### src/rtl/vram_pkg.sv
// Shared types and widths for the video RAM arbiter: bus widths, read FSM
// encoding and the posted-write FIFO entry layout.
package vram_pkg;

    localparam int VRAM_AW    = 14;
    localparam int VRAM_DW    = 16;
    localparam int VRAM_BW    = 2;
    localparam int WR_ENTRY_W = VRAM_AW + VRAM_BW + VRAM_DW;

    typedef enum logic {
        ST_IDLE     = 1'b0,
        ST_RD_ISSUE = 1'b1
    } state_t;

    typedef struct packed {
        logic [VRAM_AW-1:0] addr;
        logic [VRAM_BW-1:0] bytesel;
        logic [VRAM_DW-1:0] data;
    } wr_entry_t;

endpackage

### src/rtl/vram_wrfifo.sv
// Posted CPU write buffer: synchronous FIFO, pointers one bit wider than the
// index so full and empty are distinguished without a counter.
module vram_wrfifo
    import vram_pkg::*;
#(
    parameter int DEPTH = 4
) (
    input  logic      clk,
    input  logic      reset,
    input  logic      push,
    input  wr_entry_t push_data,
    input  logic      pop,
    output wr_entry_t head,
    output logic      full,
    output logic      empty
);

    localparam int AW = $clog2(DEPTH);

    logic [WR_ENTRY_W-1:0] mem_q [DEPTH];
    logic [AW:0]           wr_ptr_q, wr_ptr_d;
    logic [AW:0]           rd_ptr_q, rd_ptr_d;

    always_comb begin
        wr_ptr_d = wr_ptr_q + {{AW{1'b0}}, push};
        rd_ptr_d = rd_ptr_q + {{AW{1'b0}}, pop};
        empty    = (wr_ptr_q == rd_ptr_q);
        full     = (wr_ptr_q[AW] != rd_ptr_q[AW]) &&
                   (wr_ptr_q[AW-1:0] == rd_ptr_q[AW-1:0]);
        head     = wr_entry_t'(mem_q[rd_ptr_q[AW-1:0]]);
    end

    // NOTE: sequential state uses non-blocking (<=) so every flop samples the
    // pre-edge values regardless of statement order.
    always_ff @(posedge clk) begin
        if (!reset) begin
            wr_ptr_q <= '0;
            rd_ptr_q <= '0;
        end else begin
            wr_ptr_q <= wr_ptr_d;
            rd_ptr_q <= rd_ptr_d;
        end
    end

    // NOTE: the storage array is deliberately not reset; the pointers alone
    // define which entries are valid, and leaving it unreset lets it map to RAM.
    always_ff @(posedge clk) begin
        if (push) begin
            mem_q[wr_ptr_q[AW-1:0]] <= push_data;
        end
    end

endmodule

### src/rtl/vram_arbiter.sv
// Single-port VRAM arbiter: the line fetcher always wins, CPU writes are posted
// and drained in free cycles, CPU reads wait for an empty write buffer.
module vram_arbiter
    import vram_pkg::*;
#(
    parameter int WRFIFO_DEPTH = 4
) (
    input  logic               clk,
    input  logic               reset,
    input  logic               gfx_active,
    input  logic [VRAM_AW-1:0] gfx_addr,
    output logic [VRAM_DW-1:0] gfx_data,
    input  logic               cpu_req,
    input  logic               cpu_wren,
    input  logic [VRAM_AW-1:0] cpu_addr,
    input  logic [VRAM_BW-1:0] cpu_bytesel,
    input  logic [VRAM_DW-1:0] cpu_wrdata,
    output logic               cpu_ack,
    output logic [VRAM_DW-1:0] cpu_rddata,
    output logic [VRAM_AW-1:0] ram_addr,
    output logic [VRAM_DW-1:0] ram_wrdata,
    output logic [VRAM_BW-1:0] ram_bytesel,
    output logic               ram_wren,
    input  logic [VRAM_DW-1:0] ram_rddata
);

    state_t             state_q, state_d;
    logic               rd_ack_q, rd_ack_d;
    logic [VRAM_DW-1:0] cpu_rddata_q, cpu_rddata_d;

    logic      fifo_push, fifo_pop, fifo_full, fifo_empty, rd_issue;
    wr_entry_t push_entry, head_entry;

    vram_wrfifo #(
        .DEPTH(WRFIFO_DEPTH)
    ) u_wrfifo (
        .clk      (clk),
        .reset    (reset),
        .push     (fifo_push),
        .push_data(push_entry),
        .pop      (fifo_pop),
        .head     (head_entry),
        .full     (fifo_full),
        .empty    (fifo_empty)
    );

    // The ack cycle of a read still sees the same read held on the bus, so a
    // new read may only be issued once rd_ack_q has dropped.
    always_comb begin
        push_entry.addr    = cpu_addr;
        push_entry.bytesel = cpu_bytesel;
        push_entry.data    = cpu_wrdata;
        fifo_push = reset && cpu_req && cpu_wren && !fifo_full;
        fifo_pop  = reset && !gfx_active && !fifo_empty && (state_q == ST_IDLE);
        rd_issue  = reset && cpu_req && !cpu_wren && fifo_empty && !gfx_active &&
                    (state_q == ST_IDLE) && !rd_ack_q;
    end

    // NOTE: every signal driven here gets a default first, so no path leaves
    // a value held and no latch is inferred.
    always_comb begin
        ram_addr    = '0;
        ram_wrdata  = '0;
        ram_bytesel = '0;
        ram_wren    = 1'b0;
        if (gfx_active) begin
            ram_addr = gfx_addr;
        end else if (fifo_pop) begin
            ram_addr    = head_entry.addr;
            ram_wrdata  = head_entry.data;
            ram_bytesel = head_entry.bytesel;
            ram_wren    = 1'b1;
        end else if (rd_issue) begin
            ram_addr = cpu_addr;
        end
    end

    always_comb begin
        state_d      = state_q;
        rd_ack_d     = 1'b0;
        cpu_rddata_d = cpu_rddata_q;
        case (state_q)
            ST_IDLE: begin
                if (rd_issue) state_d = ST_RD_ISSUE;
            end
            ST_RD_ISSUE: begin
                state_d      = ST_IDLE;
                rd_ack_d     = 1'b1;
                cpu_rddata_d = ram_rddata;
            end
            default: state_d = ST_IDLE;
        endcase
    end

    always_ff @(posedge clk) begin
        if (!reset) begin
            state_q      <= ST_IDLE;
            rd_ack_q     <= 1'b0;
            cpu_rddata_q <= '0;
        end else begin
            state_q      <= state_d;
            rd_ack_q     <= rd_ack_d;
            cpu_rddata_q <= cpu_rddata_d;
        end
    end

    assign gfx_data   = ram_rddata;
    assign cpu_ack    = fifo_push || (reset && rd_ack_q);
    assign cpu_rddata = cpu_rddata_q;

endmodule

### config.mk
export PLATFORM = ihp-sg13g2
export DESIGN_NAME = vram_arbiter
export DESIGN_NICKNAME = d
export VERILOG_FILES = /design/src/rtl/vram_pkg.sv /design/src/rtl/vram_wrfifo.sv /design/src/rtl/vram_arbiter.sv
export SDC_FILE = /design/constraint.sdc
export NUM_CORES = 1
export LEC_CHECK = 0
export BUFFER_PORTS_ARGS = -buffer_cell sg13g2_buf_2
export CORE_AREA = 35 35 226 153
export CTS_CLUSTER_SIZE = 5
export DETAILED_ROUTE_END_ITERATION = 10
export DIE_AREA = 0 0 261 188
export PLACE_DENSITY = 0.92
export SLEW_MARGIN = 30
export SYNTH_ARGS = -nofsm -noshare
export SYNTH_HDL_FRONTEND = slang
export SYNTH_SLANG_ARGS = --single-unit
### constraint.sdc
create_clock -name clk -period 2.3 [get_ports clk]
set_input_delay 0.46 -clock clk [delete_from_list [all_inputs] [get_ports clk]]
set_output_delay 0.46 -clock clk [all_outputs]
set_load 0.01 [all_outputs]
==> results of run 1 <==
[what timing repair did]
item | CTS | global route
hold buffers | 0 | 0
resized for setup | 1 | 3
setup endpoints to repair | 4 | 7
hold endpoints to repair | 0 | 0
[cell families (layout without fill, tap and decap cells)]
family | after synthesis | in the layout | share of synthesized area [%]
flip-flops | 152 | 152 | 56.8
AND/OR/NAND/NOR | 139 | 139 | 9.45
multiplexers | 162 | 162 | 27.3
buffers and inverters | 63 | 248 | 4.44
AO/OA/AOI/OAI | 22 | 22 | 1.54
other | 1 | 152 | 0.0553
XOR/XNOR | 4 | 4 | 0.443
[through the flow]
step | utilization, % | total power [mW] | hold WS [ns] | instance area, um2
detailed placement | 70.6 | 5.51 | 0.298 | 15300
floorplan | - | 5.17 | 0.299 | 14200
global placement | 70.6 | 5.44 | 0.292 | 15300
CTS | 77.8 | 8.49 | 0.270 | 16800
global route | 77.8 | 8.74 | 0.271 | 16800
finish | 77.8 | 8.48 | 0.287 | 16800
[per-layer routing]
metal | part of all wire [%] | vias to the layer above
Metal1 | - | 2594
Metal2 | 57 | 2357
Metal3 | 42 | 53
Metal4 | 0.84 | 0
Metal5 | 0 | -
[worst max-delay path by stage]
| stage | start | endpoint | slack, ns | depth (start not counted) |
|---|---|---|---|---|
| final | u_wrfifo.rd_ptr_q[0] | ram_wrdata[3] | 0.12 | 5 |
| after global routing | u_wrfifo.rd_ptr_q[0] | ram_bytesel[0] | 0.02 | 5 |
| after CTS | u_wrfifo.rd_ptr_q[1] | ram_bytesel[1] | 0.05 | 6 |
| after detailed placement | reset | ram_addr[11] | 0.25 | 7 |
| after global placement | reset | ram_addr[7] | 0.37 | 7 |
| after floorplan | reset | ram_addr[10] | 0.62 | 6 |
[critical path, stage by stage (launching register included)]
cell      delay (ns)
dfrbpq_1        0.28
buf_1           0.32
buf_1           0.28
mux4_1          0.30
nor2b_1         0.08
buf_2           0.09
[report_power, final]
group / switching [mW] / total [mW] / internal [mW]
clock network: 0.909 / 2.98 / 2.07
logic: 0.500 / 1.20 / 0.702
registers: 0.162 / 4.30 / 4.14
total: 1.57 / 8.48 / 6.91
[sequential cells by signal, indices dropped and copies added (netlist names)]
name and cells:
u_wrfifo.mem_q 128, cpu_rddata 16, u_wrfifo.rd_ptr_q 3, u_wrfifo.wr_ptr_q 3
rd_ack_q 1, state_q 1
[layout make-up]
class,count,area share [%]
clock inverters,8,0.259
flip-flops and latches,152,44.3
clock buffers,49,8.95
tie cells,152,6.56
inverters,5,0.162
multi-input cells,327,30.2
repair buffers,186,9.55
[cell usage after synthesis (all sizes together)]
cell type  number  area share, %
a21oi          17            1.2
a22oi           1          0.083
and2            5           0.35
and3            2           0.19
buf            58            4.2
dfrbpq        152             57
inv             5           0.21
mux2          130             18
mux4           32            9.3
nand2          35            1.9
nand2b         19            1.3
nand3          47            3.3
nand4           1          0.083
nor2            4           0.22
nor2b          18            1.2
nor3            2           0.14
nor4            2           0.33
o21ai           4           0.28
or2             1          0.069
or3             1          0.097
or4             2           0.22
tiehi           1          0.055
xnor2           3           0.33
xor2            1           0.11
==> results_dict.tcl, run 1 <==
set metrics [dict create \
    hold_start "ram_rddata[10]" \
    use_metal4_pct 0.0599 \
    ant_nets 0 \
    worstSetupPathType "flop to primary output" \
    seqCellArea_um2 7450 \
    grt_max_degree 17 \
    firstDrtPassIters 4 \
    leakagePower_nw 438 \
    drt-wirelength-per-cell_um 31.4 \
    syn_area_per_cell_um2 24.1 \
    whs_path_depth 3 \
    routed-via-count 5004 \
    multi_input_area_um2 5080 \
    synth_cell_type_count 28 \
    violations "max-fanout violations" \
    initial_utilization_pct 60.7 \
    routed_via_density 5.69 \
    max_freq_mhz 459 \
    drc 0 \
    drt-initial-drc-count 203 \
    tap_cells 0 \
    power.density_nw_per_um2 504 \
    wl_metal3_um 11500 \
    r2r_start "u_wrfifo.rd_ptr_q[1]" \
    start_kind "flop" \
    grt_pass1_vias 5574 \
    period_share_pct 94.7 \
    setup_violations 0 \
    antenna_found_initial 0 \
    cp_max_fo 7 \
    metal4_length_um 233 \
    fp.coreArea_um2 21600 \
    ir_drop_mv 8.16 \
    hpwl_um 21600 \
    numPortBuffers 132 \
    hold_viol_final 0 \
    worst_pin_slew_ns 0.429 \
    clk_root_buffer_cell "buf_8" \
    hp-class "input port to flop" \
    grtUsagemetal3_pct 11.2 \
    fin_cells 879 \
    cts_tree "built" \
    fin_crit_ns 2.18 \
    fp.dieW_um 261 \
    clk_pin_slew_ns 0.03 \
    rsz0062_at_grt "no" \
    pre_cts_ws_ns 0.250 \
    worstHoldEndpoint "cpu_rddata[10]" \
    htree_levels 5 \
    track_usage_pct 7.31 \
    rrSetupSlack_ns 0.57 \
    num-fill-cells 800 \
    worstReg2RegEnd "u_wrfifo.mem_q[1][20]" \
    status "finished with violations" \
    finalWirelength_um 27600 \
    syn_inst 543 \
    ys_ff_latch 152 \
    drv_slew 0 \
    busiest_layer "Metal2" \
    die_height_um 188 \
    worstSetupEndpointType "primary output" \
    design.die.area_um2 49100 \
    insertedDiodeCount 0 \
    cp_data_arrival_time_ns 1.72 \
    relSlewSlack_pct 82.9 \
    grt_pass1_wl_um 41700 \
    fin_skew_ns 0.00462 \
    fin_nets 940 \
    clk_latency_ns 0.36 \
    layout-drive-gt1-share_pct 22.0 \
    dp.cells 822 \
    clockBufferDepth 3 \
    maxCapViolations 0 \
    cts_setup_buffers 0 \
    synthesis.area_um2 13100 \
    ys_seq_area_share_pct 56.8 \
    final.setup.tns_ns 0 \
    grt_overflow 0 \
    yosysWarnings 1 \
    drv_fanout 1 \
    reg2reg_depth 6 \
    drt-metal2-wl_um 15800 \
    rows 30 \
    place.gp.congestion 0.598 \
    io_pins 133 \
    cts.sinks 152 \
    layout_common_cells "152 x dfrbpq_1, 152 x tiehi, 141 x buf_2" \
    cts_made_buffers 49 \
    syn2layout_area_growth_pct 28.2 \
    use_metal2_pct 18.7 \
    worstPathRequired_ns 1.84 \
    setup_ws_ns 0.122 \
]
(Power assumes the default switching activity.)
==> inputs of run 2 (changes only) <==
--- a/config.mk
+++ b/config.mk
@@ -6,11 +6,13 @@
 export NUM_CORES = 1
 export LEC_CHECK = 0
 export BUFFER_PORTS_ARGS = -buffer_cell sg13g2_buf_2
-export CORE_AREA = 35 35 226 153
+export CELL_PAD_IN_SITES_DETAIL_PLACEMENT = 1
+export CELL_PAD_IN_SITES_GLOBAL_PLACEMENT = 1
+export CORE_AREA = 35 35 244 164
 export CTS_CLUSTER_SIZE = 5
 export DETAILED_ROUTE_END_ITERATION = 10
-export DIE_AREA = 0 0 261 188
-export PLACE_DENSITY = 0.92
+export DIE_AREA = 0 0 279 199
+export PLACE_DENSITY = 0.91
 export SLEW_MARGIN = 30
 export SYNTH_ARGS = -nofsm -noshare
 export SYNTH_HDL_FRONTEND = slang
==> run 2 against run 1 <==
The run still ends with max-fanout violations unresolved. Critical endpoint is now ram_addr[0]. Hold slack lost 0.0078 ns. Clock skew grew 0.0051 ns. Highest routed layer unchanged. Register-to-register slack lost 0.23 ns. Critical path type unchanged. First-iteration DRC count grew 52%.
==> results_dict.tcl, run 2 (same netlist as run 1, synthesis figures left out) <==
set metrics [dict create \
    routed-via-count 5286 \
    clockBufferDepth 3 \
    fin_nets 941 \
    cts_hold_buffers 0 \
    num-fill-cells 1501 \
    maxCapViolations 0 \
    final.setup.tns_ns 0 \
    antenna_found_initial 0 \
    total_power_mw 8.60 \
    power.density_nw_per_um2 511 \
    hold_start "ram_rddata[13]" \
    drv_slew 0 \
    drt-metal2-wl_um 19300 \
    drc 0 \
    p_int_mw 6.92 \
    rrSetupSlack_ns 0.34 \
    cts.sinks 152 \
    ant_nets 0 \
    htree_levels 5 \
    worstSetupPathType "flop to primary output" \
    reg2reg_depth 8 \
    dp.cells 821 \
    hpwl_um 24100 \
    power_frac_seq_pct 50.1 \
    track_usage_pct 7.92 \
    syn2layout_area_growth_pct 28.5 \
    clk_root_buffer_cell "buf_8" \
    relSlewSlack_pct 77.7 \
    finalWirelength_um 34000 \
    routed_via_density 6.01 \
    largest_reg_flops 128 \
    tap_cells 0 \
    grt_pass1_wl_um 48900 \
    initial_utilization_pct 50.3 \
    layout-drive-gt1-share_pct 22.2 \
    worstPathRequired_ns 1.84 \
    setup_violations 0 \
    place.gp.congestion 0.541 \
    sw_frac_of_total_pct 19.6 \
    worst_pin_slew_ns 0.560 \
    holdWs_ns 0.279 \
    start_kind "flop" \
    numPortBuffers 132 \
    busiest_layer "Metal2" \
    drt-initial-drc-count 309 \
    insertedDiodeCount 0 \
    use_metal4_pct 0 \
    grt_max_degree 17 \
    rows 33 \
    layout_common_cells "152 x dfrbpq_1, 152 x tiehi, 140 x buf_2" \
    grt_pass1_vias 5945 \
    clkPwrFrac_pct 35.2 \
    io_pins 133 \
    design.die.area_um2 55500 \
    fp.dieW_um 279 \
    pre_cts_ws_ns 0.249 \
    fin_skew_ns 0.00973 \
    cts_made_buffers 49 \
    wl_metal3_um 13900 \
    drt-wirelength-per-cell_um 38.7 \
    use_metal2_pct 20.7 \
    metal4_length_um 851 \
    fp.coreArea_um2 26000 \
    worstSetupEndpointType "primary output" \
    leakagePower_nw 607 \
    worstReg2RegEnd "u_wrfifo.mem_q[1][12]" \
    period_share_pct 95.7 \
    grtUsagemetal3_pct 11.9 \
    cp_data_arrival_time_ns 1.74 \
    drv_fanout 1 \
    grt_overflow 0 \
    setup_ws_ns 0.0995 \
    power_frac_comb_pct 14.6 \
    cp_max_fo 8 \
    firstDrtPassIters 4 \
    r2r_start "u_wrfifo.rd_ptr_q[1]" \
    max_freq_mhz 454 \
    clk_pin_slew_ns 0.03 \
    fin_cells 880 \
    violations "max-fanout violations" \
    die_height_um 199 \
    status "finished with violations" \
    multi_input_area_um2 5080 \
    cts_tree "built" \
    clk_latency_ns 0.37 \
    p_switching_mw 1.69 \
    seqCellArea_um2 7450 \
    hold_viol_final 0 \
    worstHoldEndpoint "cpu_rddata[13]" \
    fin_crit_ns 2.20 \
    ir_drop_mv 10.3 \
    hp-class "input port to flop" \
    whs_path_depth 3 \
]
-- run 2: cell types whose count changed in the layout (fill, tap and decap cells not counted) --
cell    change
and3_2      -1
and3_1      +1
buf_1       -2
buf_2       -1
buf_8       +1
buf_4       +3
-- run 2: layer usage --
metal | vias to the layer above | part of all wire, %
Metal3 | 105 | 41
Metal2 | 2578 | 57
Metal5 | - | 0
Metal1 | 2603 | -
Metal4 | 0 | 2.5
-- run 2: worst max path at each step --
stage	startpoint	to	slack, ns
after floorplan	reset	ram_addr[10]	0.62
after global placement	reset	ram_addr[0]	0.33
after detailed placement	reset	ram_addr[0]	0.25
after CTS	u_wrfifo.rd_ptr_q[0]	ram_addr[13]	0.01
after global routing	u_wrfifo.rd_ptr_q[1]	ram_addr[0]	-0.005
final	u_wrfifo.rd_ptr_q[1]	ram_addr[0]	0.1
-- run 2: what timing repair did --
item / in CTS / in global routing
resized for setup: 2 / 2
setup endpoints to repair: 7 / 7
gates cloned: 0 / 0
pin swaps: 0 / 1
setup buffers: 0 / 2
-- run 2: layout make-up --
| cell class | count | area share (%) |
|---|---|---|
| multi-input combinational | 327 | 30.1 |
| timing repair buffer | 187 | 9.79 |
| clock buffer | 49 | 8.93 |
| inverter | 5 | 0.162 |
| tie | 152 | 6.55 |
| clock inverter | 8 | 0.258 |
| sequential | 152 | 44.2 |
-- run 2: stage by stage --
step                      util [%]  instance area [um2]
final                         64.7                16900
after global routing          64.7                16900
after CTS                     64.6                16800
after detailed placement      58.7                15300
after global placement        58.7                15300
after floorplan                  -                14200
-- run 2: power groups by stage --
stage	Combinational (mW)	Sequential, mW	Clock (mW)
4_1_cts	1.25	4.31	3.04
6_report	1.26	4.31	3.03
3_3_place_gp	1.17	4.30	0
3_5_place_dp	1.22	4.33	0
5_1_grt	1.35	4.34	3.16
2_1_floorplan	0.912	4.25	0
-- run 2: critical path: stages (launching register included) --
cell,delay (ns)
dfrbpq_1,0.28
xnor2_1,0.20
and3_1,0.22
buf_2,0.17
buf_1,0.19
nand3_1,0.13
nand3_1,0.08
buf_2,0.10
==> inputs of run 3 (changes only) <==
==> constraint.sdc (replaced) <==
create_clock -name clk -period 2.3 [get_ports clk]
set_input_delay 0.23 -clock clk [delete_from_list [all_inputs] [get_ports clk]]
set_output_delay 0.23 -clock clk [all_outputs]
set_load 0.01 [all_outputs]
==> run 3 against run 2 <==
The flow still finishes with violations (max-fanout violations). Clock-buffer cell count unchanged. Critical path type unchanged. Critical path depth down 1. Flip-flop and latch count unchanged. Routed wire length down 6.5%. First-iteration DRC count down 19%. Global-route usage down 0.34 points. Highest routed layer is now Metal5. Combinational power down 3%. Hold slack worse by 0.23 ns. Critical endpoint is now ram_addr[8]. Sequential power about the same.
==> results_dict.tcl, run 3 (same netlist as run 1, synthesis figures left out) <==
set metrics [dict create \
    status "finished with violations" \
    violations "max-fanout violations" \
    clk_pin_slew_ns 0.03 \
    cpMaxStageDelayCell "buf_1" \
    relSlewSlack_pct 77.8 \
    cp_top_family "buffers and inverters" \
    hpwl_um 23800 \
    worstSetupPathType "flop to primary output" \
    cp.depth 6 \
    largest_reg_flops 128 \
    hp-class "input port to flop" \
    max_stage_delay_ns 0.40 \
    fin_nets 939 \
    fp.coreArea_um2 26000 \
    place.gp.congestion 0.533 \
    layout_common_cells "152 x dfrbpq_1, 152 x tiehi, 140 x buf_2" \
    busiest_layer "Metal2" \
    drt-metal2-wl_um 17900 \
    cts_made_buffers 49 \
    clockBufferDepth 3 \
    seqCellArea_um2 7450 \
    finalWirelength_um 31800 \
    maxCapViolations 0 \
    grt_pass1_vias 5843 \
    metal4_length_um 552 \
    ctsResizeCount 0 \
    cts.sinks 152 \
    track_usage_pct 7.58 \
    die_height_um 199 \
    grt_max_degree 17 \
    hold_viol_final 0 \
    use_metal2_pct 19.2 \
    worstHoldEndpoint "cpu_rddata[12]" \
    cts_hold_buffers 0 \
    multi_input_area_um2 5080 \
    max_freq_mhz 462 \
    rsz0062_at_grt "no" \
    io_pins 133 \
    drc 0 \
    power.density_nw_per_um2 507 \
    drv_fanout 1 \
    worstSetupEndpointType "primary output" \
    firstDrtPassIters 4 \
    worst_pin_slew_ns 0.556 \
    cp_max_fo 8 \
    rows 33 \
    path_buf_inv 3 \
    grt_pass1_wl_um 46800 \
    cp_data_arrival_time_ns 1.93 \
    worstReg2RegEnd "u_wrfifo.mem_q[0][20]" \
    tap_cells 0 \
    fin_area_um2 16800 \
    design.die.area_um2 55500 \
    r2r_start "u_wrfifo.rd_ptr_q[1]" \
    fin_skew_ns 0.00630 \
    period_share_pct 94.1 \
    start_kind "flop" \
    grt_overflow 0 \
    hold_start "ram_rddata[12]" \
    syn2layout_area_growth_pct 28.2 \
    drt-initial-drc-count 250 \
    worstPathRequired_ns 2.07 \
    reg2reg_depth 6 \
    ant_nets 0 \
    rrSetupSlack_ns 0.60 \
    fp.dieW_um 279 \
    drt-wirelength-per-cell_um 36.2 \
    fin_crit_ns 2.16 \
    use_metal4_pct 0.162 \
    drv_slew 0 \
    cts_tree "built" \
    whs_path_depth 3 \
    htree_levels 5 \
    num-fill-cells 1500 \
    routed-via-count 5123 \
    routed_via_density 5.83 \
    antenna_found_initial 0 \
    clk_latency_ns 0.37 \
    numPortBuffers 132 \
    insertedDiodeCount 0 \
    layout-drive-gt1-share_pct 21.9 \
    clk_root_buffer_cell "buf_8" \
    path_cells "buf_1 > buf_1 > mux4_1 > nand3_1 > nand3_1 > buf_2" \
    leakagePower_nw 610 \
    initial_utilization_pct 50.3 \
    cts_setup_buffers 0 \
    setup_violations 0 \
    final.setup.tns_ns 0 \
    placed_area_um2 15300 \
    grtUsagemetal3_pct 11.7 \
    wl_metal3_um 13400 \
    ir_drop_mv 5.61 \
]
[run 3: cell types whose count changed in the layout (fill, tap and decap cells not counted), sizes merged]
cell	change
buf	-2
[run 3: layout make-up]
| cell class | instances | area share (%) |
|---|---|---|
| sequential | 152 | 44.3 |
| clock buffer | 49 | 8.95 |
| timing repair buffer | 185 | 9.59 |
| inverter | 5 | 0.162 |
| clock inverter | 8 | 0.259 |
| multi-input combinational | 327 | 30.2 |
| tie | 152 | 6.56 |
[run 3: power breakdown]
group          internal [mW]  total [mW]  switching [mW]
registers               4.14        4.31           0.175
clock network           2.07        3.00           0.928
logic                  0.698        1.22           0.522
[run 3: routing by layer]
metal,vias to the layer above,part of all wire [%]
Metal3,83,42
Metal4,2,1.7
Metal2,2442,56
Metal1,2596,-
Metal5,-,0.019
[run 3: how the worst max path moves through the flow]
stage                            endpoint  slack (ns)                  from
finish                        ram_addr[8]        0.14  u_wrfifo.rd_ptr_q[0]
global route                  ram_addr[8]        0.04  u_wrfifo.rd_ptr_q[0]
CTS                           ram_addr[8]        0.12  u_wrfifo.rd_ptr_q[0]
detailed placement           ram_addr[12]        0.55  u_wrfifo.rd_ptr_q[0]
global placement              ram_addr[3]        0.60  u_wrfifo.rd_ptr_q[0]
floorplan           u_wrfifo.mem_q[2][10]        0.97  u_wrfifo.rd_ptr_q[0]
[run 3: worst min-delay path, cell delays in order]
cell and delay [ns]:
buf_2 0.06, nand2_1 0.04, a21oi_1 0.05
[run 3: stage by stage]
step | std cells | hold slack, ns | power, mW | util (%) | setup slack (ns)
finish | 878 | 0.0480 | 8.53 | 64.6 | 0.137
global route | 878 | 0.0251 | 8.80 | 64.6 | 0.0352
CTS | 878 | 0.0290 | 8.55 | 64.6 | 0.123
detailed placement | 821 | 0.299 | 5.52 | 58.6 | 0.545
global placement | 821 | 0.291 | 5.47 | 58.6 | 0.598
floorplan | 694 | 0.299 | 5.17 | - | 0.972
